**config.mk**
```make
export PLATFORM = asap7
export DESIGN_NAME = fir_seq_ctrl
export DESIGN_NICKNAME = d
export VERILOG_FILES = /design/src/rtl/fir_pkg.sv /design/src/rtl/fir_ring_ptr.sv /design/src/rtl/fir_seq_ctrl.sv
export SDC_FILE = /design/constraint.sdc
export NUM_CORES = 1
export LEC_CHECK = 0
export BUFFER_PORTS_ARGS = -buffer_cell BUFx2_ASAP7_75t_R
export CORE_AREA = 1 1 5.9 6.1
export CORNER = BC
export DETAILED_ROUTE_END_ITERATION = 10
export DIE_AREA = 0 0 6.9 7.1
export GPL_TIMING_DRIVEN = 0
export PLACE_DENSITY_LB_ADDON = 0.15
export SYNTH_ARGS = -nofsm -noshare
export SYNTH_HDL_FRONTEND = slang
export SYNTH_SLANG_ARGS = --single-unit
```
**constraint.sdc**
```tcl
# times in ps, capacitances in fF
create_clock -name clk -period 117 [get_ports clk]
set_input_delay 5.85 -clock clk [delete_from_list [all_inputs] [get_ports clk]]
set_output_delay 5.85 -clock clk [all_outputs]
set_load 5 [all_outputs]
```
**src/rtl/fir_pkg.sv**
```systemverilog
// fir_pkg: shared definitions for the FIR sequencing controller.
//   fir_state_e : controller states (IDLE, MAC, DONE, CFG)
//   ptr_inc     : modulo-n increment of a ring pointer
//   ptr_sub     : modulo-n difference a - b of two ring positions (a, b < n)
// Pointers are passed as 8-bit values so one helper serves every N_TAPS;
// callers narrow the result back to their own address width.
package fir_pkg;

    typedef enum logic [1:0] {
        IDLE = 2'd0,
        MAC  = 2'd1,
        DONE = 2'd2,
        CFG  = 2'd3
    } fir_state_e;

    function automatic logic [7:0] ptr_inc(input logic [7:0] ptr, input logic [7:0] n);
        logic [7:0] res;
        if (ptr >= (n - 8'd1)) begin
            res = 8'd0;
        end else begin
            res = ptr + 8'd1;
        end
        return res;
    endfunction

    function automatic logic [7:0] ptr_sub(input logic [7:0] a, input logic [7:0] b,
                                           input logic [7:0] n);
        logic [7:0] res;
        if (a >= b) begin
            res = a - b;
        end else begin
            res = (a + n) - b;
        end
        return res;
    endfunction

endpackage

```
**src/rtl/fir_ring_ptr.sv**
```systemverilog
// fir_ring_ptr: sample-ring write pointer counting modulo N_TAPS.
//   clk, reset_n : clock, asynchronous active-low reset (pointer -> 0)
//   inc          : advance the pointer by one position this cycle
//   ptr          : current write position, 0..N_TAPS-1
module fir_ring_ptr
    import fir_pkg::*;
#(
    parameter int N_TAPS = 4,
    parameter int AW     = $clog2(N_TAPS)
) (
    input  logic          clk,
    input  logic          reset_n,
    input  logic          inc,
    output logic [AW-1:0] ptr
);

    logic [AW-1:0] ptr_r;

    // Pointer register: wraps from N_TAPS-1 back to 0 on increment.
    always_ff @(posedge clk or negedge reset_n) begin
        if (!reset_n) begin
            ptr_r <= {AW{1'b0}};
        end else if (inc) begin
            ptr_r <= AW'(ptr_inc(8'(ptr_r), 8'(N_TAPS)));
        end else begin
            ptr_r <= ptr_r;
        end
    end

    assign ptr = ptr_r;

endmodule

```
**src/rtl/fir_seq_ctrl.sv**
```systemverilog
// fir_seq_ctrl: sequencer for a single-MAC FIR filter.
// Accepts one sample, writes it into the sample ring, then walks N_TAPS
// multiply-accumulate cycles pairing coefficient k with sample (base-k),
// presents the result until downstream takes it, and arbitrates the
// coefficient memory with a configuration master between samples.
//   clk, reset_n         : clock, asynchronous active-low reset
//   in_valid / in_ready  : upstream sample handshake
//   out_valid / out_ready: downstream result handshake
//   x_wr_en, x_wr_addr   : sample ring write port
//   x_rd_addr            : sample ring read address for the current tap
//   c_addr               : coefficient address (tap index, or cfg_addr in CFG)
//   mac_clr, mac_en      : accumulator load / update controls
//   cfg_req, cfg_addr    : configuration master request and address
//   cfg_gnt              : configuration master owns coefficient memory
//   busy                 : controller is not idle
module fir_seq_ctrl
    import fir_pkg::*;
#(
    parameter int N_TAPS = 4,
    parameter int AW     = $clog2(N_TAPS)
) (
    input  logic          clk,
    input  logic          reset_n,
    input  logic          in_valid,
    output logic          in_ready,
    output logic          out_valid,
    input  logic          out_ready,
    output logic          x_wr_en,
    output logic [AW-1:0] x_wr_addr,
    output logic [AW-1:0] x_rd_addr,
    output logic [AW-1:0] c_addr,
    output logic          mac_clr,
    output logic          mac_en,
    input  logic          cfg_req,
    input  logic [AW-1:0] cfg_addr,
    output logic          cfg_gnt,
    output logic          busy
);

    localparam logic [AW-1:0] LAST_TAP = AW'(N_TAPS - 1);

    fir_state_e    state_r;
    fir_state_e    state_nxt_s;
    logic [AW-1:0] tap_r;
    logic [AW-1:0] tap_nxt_s;
    logic [AW-1:0] base_r;
    logic [AW-1:0] base_nxt_s;
    logic          accept_s;
    logic [AW-1:0] wr_ptr_s;

    fir_ring_ptr #(
        .N_TAPS(N_TAPS),
        .AW    (AW)
    ) u_wr_ptr (
        .clk    (clk),
        .reset_n(reset_n),
        .inc    (accept_s),
        .ptr    (wr_ptr_s)
    );

    // State, tap counter and sample base registers.
    always_ff @(posedge clk or negedge reset_n) begin
        if (!reset_n) begin
            state_r <= IDLE;
            tap_r   <= {AW{1'b0}};
            base_r  <= {AW{1'b0}};
        end else begin
            state_r <= state_nxt_s;
            tap_r   <= tap_nxt_s;
            base_r  <= base_nxt_s;
        end
    end

    // Next-state logic; configuration has priority over a new sample in IDLE.
    always_comb begin
        state_nxt_s = state_r;
        tap_nxt_s   = tap_r;
        base_nxt_s  = base_r;
        accept_s    = 1'b0;
        case (state_r)
            IDLE: begin
                if (cfg_req) begin
                    state_nxt_s = CFG;
                end else if (in_valid) begin
                    accept_s    = 1'b1;
                    base_nxt_s  = wr_ptr_s;
                    tap_nxt_s   = {AW{1'b0}};
                    state_nxt_s = MAC;
                end else begin
                    state_nxt_s = IDLE;
                end
            end
            MAC: begin
                if (tap_r == LAST_TAP) begin
                    tap_nxt_s   = {AW{1'b0}};
                    state_nxt_s = DONE;
                end else begin
                    tap_nxt_s   = tap_r + AW'(1'b1);
                    state_nxt_s = MAC;
                end
            end
            DONE: begin
                if (out_ready) begin
                    state_nxt_s = IDLE;
                end else begin
                    state_nxt_s = DONE;
                end
            end
            CFG: begin
                if (!cfg_req) begin
                    state_nxt_s = IDLE;
                end else begin
                    state_nxt_s = CFG;
                end
            end
            default: begin
                state_nxt_s = IDLE;
                tap_nxt_s   = {AW{1'b0}};
                base_nxt_s  = {AW{1'b0}};
            end
        endcase
    end

    // Output decode. The IDLE handshake outputs are gated by reset_n so
    // nothing is offered or written while reset is held.
    always_comb begin
        in_ready  = 1'b0;
        out_valid = 1'b0;
        x_wr_en   = 1'b0;
        x_wr_addr = wr_ptr_s;
        x_rd_addr = {AW{1'b0}};
        c_addr    = {AW{1'b0}};
        mac_clr   = 1'b0;
        mac_en    = 1'b0;
        cfg_gnt   = 1'b0;
        busy      = 1'b0;
        case (state_r)
            IDLE: begin
                in_ready = reset_n & ~cfg_req;
                x_wr_en  = reset_n & accept_s;
            end
            MAC: begin
                busy      = 1'b1;
                mac_en    = 1'b1;
                mac_clr   = (tap_r == {AW{1'b0}});
                c_addr    = tap_r;
                // Newest sample first: tap k reads the sample k positions older.
                x_rd_addr = AW'(ptr_sub(8'(base_r), 8'(tap_r), 8'(N_TAPS)));
            end
            DONE: begin
                busy      = 1'b1;
                out_valid = 1'b1;
            end
            CFG: begin
                busy    = 1'b1;
                cfg_gnt = 1'b1;
                c_addr  = cfg_addr;
            end
            default: begin
                busy = 1'b0;
            end
        endcase
    end

endmodule

```
; After elaboration in Yosys (flattened, before gate mapping)
; Cells that the tools add are included.
[word_totals]
ff_bits = 8
latch_bits = 0
mem_bits_rw = 0
mem_bits_ro = 0
inputBits = 7
n_memories = 0
[classes]
n_addsub = 5
n_mul = 0
div = 0
order_cmp = 2
n_eq_ne = 6
shifts = 0
muxes = 24
bitwise_logic = 3
n_reduce_logical = 6
[op_table]
columns = operator, n
row1 = two-way mux 2 bit, 10
row2 = two-way mux 1 bit, 11
row3 = case mux 2 bit (2 select lines), 2
row4 = case mux 2 bit (4 select lines), 1
row5 = adder 2 x 1 -> 2 bit (second input constant), 3
row6 = equality test 2 bit (second input constant), 3
row7 = AND reduction 3 bit, 2
row8 = logical NOT 2 bit, 2
row9 = inequality test 2 bit (second input constant), 2
row10 = subtractor 2 bit, 2
row11 = OR reduction 3 bit, 1
row12 = AND 1 bit, 2
row13 = equality test 2 x 1 -> 1 bit (second input constant), 1
row14 = >= comparator 2 bit, 1
row15 = >= comparator 2 bit (second input constant), 1
row16 = nonzero test 2 bit, 1
row17 = inverter 1 bit, 1

; Depth between registers and ports, before layout
; Gate-level depths: netlist (run 1).
[depth]
ltp_word = 5
ltp_mapped = 3
ltp_nobuf = 3

; Hierarchy
; A second synthesis (run 1) with hierarchy kept.
[hier_totals]
hier_cells = 69
hier_area_um2 = 9.287
[modules_own_cells]
columns = module, n_inst, cells_each, area_per_inst_um2
row1 = fir_seq_ctrl, 1, 61, 7.873
row2 = fir_ring_ptr, 1, 8, 1.414

; Worst setup path after synthesis (run 1)
; OpenSTA, ideal clock, no wires.
[synth_path]
kind = register to output
from = register tap_r[1]
to = output x_rd_addr[1]
t_arrival_ps = 128.7
t_required_ps = 111.2
slack_ps = -17.6
stages_incl_launch_ff = 4
path_buffers = 0
cell_sequence = DFFASRHQNx1 > XOR2x2 > AO21x1 > AND3x1
[synth_via]
elab_chain_cells = 3
word_cells_on_any_way = 5
[synth_lines]
columns = item, line
row1 = start: declaration, fir_seq_ctrl.sv:44  ; logic [AW-1:0] tap_r;
row2 = start signal: assignment, fir_seq_ctrl.sv:65  ; tap_r <= {AW{1'b0}};
row3 = start signal: assignment, fir_seq_ctrl.sv:69  ; tap_r <= tap_nxt_s;
row4 = subtractor 2 bit (tied with other cells), fir_pkg.sv:32  ; res = (a + n) - b;
row5 = two-way mux 2 bit (*), fir_pkg.sv:29  ; if (a >= b) begin
row6 = two-way mux 2 bit (*), fir_seq_ctrl.sv:137  ; case (state_r)
row7 = end: declaration, fir_seq_ctrl.sv:30  ; output logic [AW-1:0] x_rd_addr,
; Every way passes the cells marked *; elsewhere a longest branch is shown, timed or not.

; Worst setup path after layout (run 1)
[layout_path]
from = register state_r[1]
to = output c_addr[1]
[layout_via]
elab_chain_cells = 2
word_cells_on_any_way = 3
[layout_lines]
columns = item, line
row1 = start: declaration, fir_seq_ctrl.sv:42  ; fir_state_e state_r;
row2 = start signal: assignment, fir_seq_ctrl.sv:68  ; state_r <= state_nxt_s;
row3 = equality test 2 bit or equality test 2 x 1 -> 1 bit (tied branches), fir_seq_ctrl.sv:137
row4 = case mux 2 bit (2 select lines) (*), fir_seq_ctrl.sv:137
row5 = end: declaration, fir_seq_ctrl.sv:31  ; output logic [AW-1:0] c_addr,
; Marked as above.

==> results by group, run 1 <==
Outcome
  • Status: finished with violations
  • Failing checks: setup timing

Die
  • Row cnt: 18
  • Core Footprint: 23.6 sq um
  • Die Span Y: 7.10 um
  • Die area: 49.0 sq um
  • Starting Density: 35.9%
  • Die W: 6.90 um
  • I/O pin count: 20

Synth
  • Seq cells post-synth: 8
  • Cell Area, Synth: 8.47 sq um
  • Top_reg_cell synth: DFFASRHQNx1
  • Cell count after synthesis: 63
  • Largest area contributor in the netlist: DFFASRHQNx1
  • Synth top cells by count: DFFASRHQNx1, INVx1, NAND2x1
  • Count leader, synth: DFFASRHQNx1
  • Post-synth ARST share: 100%
  • Synth top area share: 35.8%
  • Post-synth cell types: 27
  • Post-synthesis sequential area ratio: 35.8%
  • Synth area leaders: DFFASRHQNx1, NAND2x1, AND2x2
  • Synthesized area per cell: 0.134 sq um
  • Synth Warn #: 1

Place
  • Placed Cells: 125
  • DP Area: 11.8 sq um
  • HPWL after DPL: 133 um
  • Final RePlAce weighted congestion: 0.474
  • Port Buffers: 19

Cells and area
  • Final core utilization: 70.0%
  • Non-Filler Instances: 159
  • Post-route cell area: 16.5 sq um
  • Antenna diodes: 0
  • Area delta synth->final: 95.2%
  • Share of cells above drive strength 1: 68.3%
  • Post-layout nets: 132

Timing
  • Max-slew headroom: 88.3%
  • FMAX: 6380 MHz
  • RSZ-0062 raised after global routing: true
  • Tmin final: 157 ps
  • Worst slew pin tran: 37.4 ps
  • Worst Skew: 1.84 ps
  • Period utilization: 134%
  • Hold slack final: 1.51 ps
  • Endpoints failing hold: 0
  • Setup ws final: -39.6 ps
  • # setup viols final: 19
  • Slew Limit Fails: 0

Routing
  • Via count: 840
  • Total Wirelength: 221 um
  • DRC viols: 0
  • DR WL/cell: 1.39 um
  • Drt first pass iters: 2
  • ANT nets after route: 0
  • Initial drt markers: 23
  • Vias per std cell: 5.28

Setup path
  • FF-to-FF Start: state_r[1]$_DFF_PN0_
  • WS Path Type: reg2out
  • Worst Setup EP: c_addr[1]
  • Largest stage delay, worst path: 52 ps
  • Worst Path Max Fanout: 4
  • Setup crit start: state_r[1]$_DFF_PN0_
  • Worst Path Arrival: 151 ps
  • CP Cell Sequence: BUFx6f > INVx6 > AND2x4 > OA21x2 > BUFx6f
  • R2R Setup Slk: -36 ps
  • Worst Path Required: 111 ps
  • Most frequent CP cell: BUFx6f
  • Crit end category: output pin
  • Stages on worst setup path: 5
  • Buf/Inv on CP: 3
  • CP startpoint kind: flip-flop
  • Crit path max-delay family: flip-flops
  • Worst R2R Path Depth: 6
  • Slowest CP cell: DFFASRHQNx1
  • R2R Path End: state_r[1]$_DFF_PN0_

Clock network
  • Total CTS buffers: 3
  • CTS Buffer Depth: 2
  • CTS clk-pin slew, worst paths: 12 ps
  • Root Driver: BUFx2
  • Sink Count: 8
  • CTS tree: built
  • Worst skew pair latency: 28 ps
  • H-tree depth: 1

Global route
  • Gr usage total: 5.63%
  • First-pass GRT wire length: 347 um
  • Total gr overflow: 0
  • Largest net degree at the start of global routing: 9
  • Number of global-route vias before repair: 839

Pwr
  • Leak Pwr: 10.7 nW
  • Power Density: 96600 nW/um^2
  • Max VDD drop: 35300 uV
  • Final total power: 1.60 mW

Job
  • Max_cap viols: 0

Min path
  • Min-delay worst type: in2async
placed cells by master, fill, tap and decap left out, types with 3 or more instances in the layout:
| cell type | instances |
|---|---|
| INVx1 | 4 |
| TIEHIx1 | 8 |
| NAND2x1 | 4 |
| BUFx2 | 13 |
| AND2x4 | 4 |
| BUFx6f | 22 |
| DFFASRHQNx1 | 8 |
| INVx2 | 3 |
| AOI21x1 | 3 |
| OA21x2 | 3 |
| BUFx3 | 20 |
| OR4x1 | 3 |
metrics by stage:
stage / TNS (ps) / setup slack [ps]
finish: -601 / -39.6
CTS: -527 / -38.1
global route: -657 / -43.0
detailed placement: -347 / -30.8
floorplan: -149 / -13.5
global placement: -354 / -31.6
where the power goes:
part           total (mW)  leakage, nW  internal [mW]  switching, mW
Sequential          0.241        0.954          0.188         0.0529
Clock              0.0714        0.130         0.0344         0.0370
Combinational        1.28         9.62          0.746          0.539
Total                1.60         10.7          0.968          0.629
layout make-up:
class | instances | area [sq um]
fillers | 120 | 7.09
repair buffers | 50 | 5.39
inverters | 8 | 0.467
well taps | 36 | 1.05
flip-flops and latches | 8 | 3.03
multi-input cells | 44 | 5.73
clock buffers | 3 | 0.219
plain buffers | 2 | 0.292
tie cells | 8 | 0.350
worst min-delay path, cell delays in order:
cell   delay [ps]
BUFx2          10
BUFx2          14
BUFx2          22
registers in the layout, summed over array words and instances (netlist names):
register,count
state_r,2
tap_r,2
base_r,2
u_wr_ptr.ptr,2
cell families (layout without fill, tap and decap cells):
kind of cell | after synthesis | in the layout | share of synthesized area, %
XOR/XNOR | 4 | 4 | 7.92
flip-flops | 8 | 8 | 35.8
AND/OR/NAND/NOR | 28 | 28 | 32.5
buffers and inverters | 10 | 63 | 7.57
AO/OA/AOI/OAI | 12 | 12 | 15.7
other | 1 | 8 | 0.516
metal layers:
| layer | track usage (%) | wire (um) | vias to the layer above |
|---|---|---|---|
| M4 | 1.84 | 15 | 18 |
| M7 | 0 | 0 | - |
| M5 | 3.25 | 14 | 0 |
| M2 | 10.5 | 78 | 453 |
| M6 | 0 | 0 | 0 |
| M1 | - | - | 328 |
| M3 | 11.9 | 113 | 41 |
how the worst min path moves through the flow:
stage	from	to	slack (ps)
after floorplan	reset_n	base_r[0]$_DFFE_PN0P_	-11
after global placement	reset_n	u_wr_ptr.ptr[0]$_DFFE_PN0P_	11
after detailed placement	reset_n	u_wr_ptr.ptr[0]$_DFFE_PN0P_	11
after CTS	reset_n	base_r[1]$_DFFE_PN0P_	1
after global routing	reset_n	base_r[1]$_DFFE_PN0P_	3
final	reset_n	base_r[1]$_DFFE_PN0P_	2
what timing repair did:
| item | CTS | global route |
|---|---|---|
| gates resized for setup | 34 | 19 |
| hold endpoints to repair | 9 | 0 |
| hold buffers | 3 | 0 |
| setup buffers | 22 | 6 |
| pin swaps | 7 | 14 |
| endpoints found under the setup margin | 21 | 20 |
(Power assumes the default switching activity.)
==> inputs of run 2 (changes only) <==
==> constraint.sdc (replaced) <==
# times in ps, capacitances in fF
create_clock -name clk -period 117 [get_ports clk]
set_input_delay 0 -clock clk [delete_from_list [all_inputs] [get_ports clk]]
set_output_delay 0 -clock clk [all_outputs]
set_load 5 [all_outputs]
==> results by group, run 2 (same netlist as run 1, synthesis figures left out) <==
Global route
  • GR peak layer: M3
  • Largest net degree at the start of global routing: 9
  • First-pass GRT wire length: 388 um
  • Gr usage total: 6.31%
  • M3 usage: 14.3%
  • GR Layer Usage M2: 11.8%
  • Number of global-route vias before repair: 864
  • Total gr overflow: 0
  • Grt M4 use: 2.09%

Outcome
  • Status: finished with violations
  • Failing checks: setup timing

Cells and area
  • Post-layout nets: 130
  • Post-route cell area: 16.1 sq um
  • Area delta synth->final: 90.0%
  • Share of cells above drive strength 1: 66.9%
  • Antenna diodes: 0
  • Fill count: 132
  • Reg area: 3.03 sq um
  • Multi-input gate area: 5.72 sq um
  • Most frequent cells in the layout: BUFx6f, BUFx3, BUFx2

Die
  • Die Span Y: 7.10 um
  • Starting Density: 35.9%
  • Die W: 6.90 um
  • Row cnt: 18
  • I/O pin count: 20
  • Core Footprint: 23.6 sq um
  • Die area: 49.0 sq um

Routing
  • Via count: 853
  • ANT nets after route: 0
  • Total Wirelength: 227 um
  • DRC viols: 0
  • Vias per std cell: 5.43
  • Drt first pass iters: 2
  • DR WL/cell: 1.45 um
  • Initial drt markers: 22

Timing
  • RSZ-0062 raised after global routing: true
  • Endpoints failing hold: 0
  • Period utilization: 128%
  • Tmin final: 149 ps
  • Worst Skew: 1.42 ps
  • Worst slew pin tran: 39.6 ps
  • Setup TNS: -522 ps
  • Setup ws final: -32.3 ps
  • # setup viols final: 19
  • Slew Limit Fails: 0
  • Max-slew headroom: 87.6%
  • FMAX: 6700 MHz

Clock network
  • H-tree depth: 1
  • CTS tree: built
  • Sink Count: 8
  • Total CTS buffers: 3
  • Root Driver: BUFx2
  • CTS Buffer Depth: 2
  • Worst skew pair latency: 28 ps
  • CTS clk-pin slew, worst paths: 12 ps

Place
  • DP Area: 11.5 sq um
  • HPWL after DPL: 143 um
  • Port Buffers: 19
  • Final RePlAce weighted congestion: 0.476
  • Placement Setup Slack: -27.7 ps

Setup path
  • Worst R2R Path Depth: 5
  • R2R Setup Slk: -29 ps
  • R2R Path End: state_r[0]$_DFF_PN0_
  • WS Path Type: reg2out
  • CP startpoint kind: flip-flop
  • Crit end category: output pin
  • FF-to-FF Start: state_r[1]$_DFF_PN0_
  • Worst Path Arrival: 149 ps
  • Worst Path Max Fanout: 4
  • Worst Path Required: 117 ps

Pwr
  • Leak Pwr: 10.2 nW
  • Power Density: 94800 nW/um^2
  • Max VDD drop: 36300 uV

Min path
  • Min-delay worst type: in2async

Job
  • Max_cap viols: 0
-- run 2: cell types whose count changed in the layout (fill, tap and decap cells not counted), sizes merged --
cell and change:
BUF -2
-- run 2: what timing repair did --
action / in CTS / in global routing
hold buffers: 5 / 0
hold endpoints to repair: 10 / 0
endpoints found under the setup margin: 19 / 19
cloned: 1 / 0
pin swaps: 8 / 2
gates resized for setup: 46 / 2
setup buffers: 21 / 2
-- run 2: per-layer routing --
layer,routed length (um),vias up
M4,21,17
M1,-,324
M7,0,-
M5,11,0
M3,120,60
M2,74,452
M6,0,0
-- run 2: worst max path at each step --
stage          cells after the start                    end                  from  slack (ps)
6_report                           5              c_addr[1]  state_r[1]$_DFF_PN0_         -32
5_1_grt                            5              c_addr[1]  state_r[1]$_DFF_PN0_         -36
4_1_cts                            5              c_addr[1]  state_r[1]$_DFF_PN0_         -32
3_5_place_dp                       4              c_addr[1]  state_r[1]$_DFF_PN0_         -28
3_3_place_gp                       4              c_addr[1]  state_r[1]$_DFF_PN0_         -27
2_1_floorplan                      3  base_r[1]$_DFFE_PN0P_  state_r[1]$_DFF_PN0_         -13
-- run 2: layout make-up --
cell class | instances | area share [%]
Inverter | 8 | 2.90
Buffer | 2 | 1.81
Tap cell | 36 | 6.52
Tie cell | 8 | 2.17
Multi-Input combinational cell | 44 | 35.5
Clock buffer | 3 | 1.36
Timing Repair Buffer | 48 | 30.9
Sequential cell | 8 | 18.8
-- run 2: report_power, final --
group / internal [mW] / total (mW) / switching [mW]
registers: 0.188 / 0.249 / 0.0610
logic: 0.687 / 1.21 / 0.520
clock network: 0.0344 / 0.0695 / 0.0352
total: 0.910 / 1.53 / 0.616
-- run 2: stage by stage --
| stage | utilization, % | hold slack [ps] | total power, mW | std cells |
|---|---|---|---|---|
| finish | 68.1 | 7.26 | 1.53 | 157 |
| global route | 68.1 | 7.73 | 1.57 | 157 |
| CTS | 67.0 | 5.67 | 1.49 | 155 |
| detailed placement | 48.8 | 4.86 | 0.985 | 125 |
| global placement | 48.8 | 4.96 | 0.979 | 125 |
| floorplan | - | -16.9 | 0.843 | 70 |
-- run 2: critical path, cell delays in order (launching register included) --
cell	delay, ps
DFFASRHQNx1	52
BUFx6f	21
INVx6	6
AND2x4	13
OA21x2	15
BUFx6f	13
==> inputs of run 3 (changes only) <==
Settings changed: BUFFER_PORTS_ARGS -buffer_cell BUFx2_ASAP7_75t_R to -buffer_cell BUFx4_ASAP7_75t_R, PLACE_DENSITY_LB_ADDON 0.15 to not set.
==> results by group, run 3 (same netlist as run 1, synthesis figures left out) <==
Outcome
  • Status: finished with violations
  • Failing checks: setup timing

Global route
  • Number of global-route vias before repair: 842
  • Gr usage total: 5.99%
  • Total gr overflow: 0
  • GR Layer Usage M2: 11.7%
  • Largest net degree at the start of global routing: 9
  • First-pass GRT wire length: 371 um
  • M3 usage: 12.8%
  • Grt M4 use: 2.00%
  • GR peak layer: M3

Cells and area
  • Share of cells above drive strength 1: 67.8%
  • Reg area: 3.03 sq um
  • Non-Filler Instances: 157
  • Fill count: 129
  • Area delta synth->final: 96.9%
  • Multi-input gate area: 5.63 sq um
  • Antenna diodes: 0
  • Most frequent cells in the layout: BUFx6f, BUFx3
  • Final core utilization: 70.6%
  • Post-layout nets: 130
  • Commonest non-fill, non-tap cell in the layout: BUFx6f

Die
  • I/O pin count: 20
  • Row cnt: 18
  • Die Span Y: 7.10 um
  • Die area: 49.0 sq um
  • Core Footprint: 23.6 sq um
  • Starting Density: 35.9%
  • Die W: 6.90 um

Timing
  • Setup ws final: -32.5 ps
  • Hold slack final: 10.1 ps
  • Worst Skew: 1.28 ps
  • Period utilization: 128%
  • Endpoints failing hold: 0
  • RSZ-0062 raised after global routing: true
  • # setup viols final: 19
  • Max-slew headroom: 88.2%
  • Tmin final: 150 ps
  • Slew Limit Fails: 0
  • FMAX: 6690 MHz
  • Worst slew pin tran: 37.6 ps

Setup path
  • Worst Path Max Fanout: 2
  • Worst Path Arrival: 150 ps
  • CP Cell Sequence: XOR2x2 > AO21x1 > AND3x2 > BUFx6f
  • WS Path Type: reg2out
  • Slowest CP cell: DFFASRHQNx1
  • R2R Setup Slk: -27 ps
  • Worst R2R Path Depth: 5
  • Worst Path Required: 117 ps
  • CP startpoint kind: flip-flop
  • Largest stage delay, worst path: 44 ps
  • Crit end category: output pin

Clock network
  • CTS clk-pin slew, worst paths: 12 ps
  • Total CTS buffers: 3
  • H-tree depth: 1
  • Worst skew pair latency: 28 ps
  • CTS Buffer Depth: 2
  • Sink Count: 8
  • CTS tree: built
  • Root Driver: BUFx2

Job
  • Max_cap viols: 0

Pwr
  • Final total power: 1.58 mW
  • Leak Pwr: 10.8 nW
  • Max VDD drop: 38900 uV
  • Power Density: 95000 nW/um^2

Place
  • Port Buffers: 19
  • Final RePlAce weighted congestion: 0.502
  • Placed Cells: 125
  • HPWL after DPL: 143 um

Routing
  • Via count: 800
  • DR WL/cell: 1.40 um
  • ANT nets after route: 0
  • Vias per std cell: 5.10
  • DRC viols: 0
  • Drt first pass iters: 3
  • Initial drt markers: 17
  • Total Wirelength: 220 um

Min path
  • Min-delay worst type: in2async
run 3: metrics by stage:
stage / setup TNS, ps / worst slack (ps) / cell area, sq um
5_1_grt: -556 / -37.0 / 16.7
3_3_place_gp: -317 / -29.0 / 12.1
2_1_floorplan: -121 / -12.8 / 9.10
3_5_place_dp: -334 / -30.1 / 12.1
6_report: -480 / -32.5 / 16.7
4_1_cts: -474 / -32.2 / 15.7
run 3: final cells by class:
cell class | count | share of cell area (%)
tie cells | 8 | 2.10
clock buffers | 3 | 1.31
multi-input cells | 44 | 33.7
well taps | 36 | 6.29
repair buffers | 48 | 33.8
plain buffers | 2 | 1.75
flip-flops and latches | 8 | 18.2
inverters | 8 | 2.80
run 3: repair_timing:
action	in CTS	in global routing
pin swaps	9	6
hold buffers	5	0
setup buffers	20	4
hold endpoints to repair	10	0
setup endpoints to repair	19	20
gates resized for setup	35	12
run 3: worst paths after layout:
kind	from	endpoint
worst max-delay path	base_r[1]$_DFFE_PN0P_	x_rd_addr[1]
min in group clk	in_valid	base_r[0]$_DFFE_PN0P_
max in group asynchronous	reset_n	tap_r[0]$_DFFE_PN0P_
worst min-delay path	reset_n	u_wr_ptr.ptr[0]$_DFFE_PN0P_
worst max register to register	state_r[0]$_DFF_PN0_	tap_r[1]$_DFFE_PN0P_
worst min register to register	u_wr_ptr.ptr[0]$_DFFE_PN0P_	u_wr_ptr.ptr[0]$_DFFE_PN0P_
run 3: worst max-delay path, delay by kind of cell (launching register included):
kind	cells	cell delay (ps)
flops	1	44
xor+xnor	1	30
simple gates	1	20
buf+inv	1	14
compound gates	1	12
run 3: layer usage:
layer / wire length, um / vias up
M3: 116 / 51
M4: 16 / 17
M5: 11 / 0
M2: 76 / 408
M7: 0 / -
M1: - / 324
M6: 0 / 0
run 3: report_power, final:
| part | switching, mW | leakage [nW] | total (mW) | internal, mW |
|---|---|---|---|---|
| logic | 0.537 | 9.68 | 1.27 | 0.737 |
| clock network | 0.0361 | 0.130 | 0.0705 | 0.0344 |
| registers | 0.0515 | 0.954 | 0.240 | 0.188 |
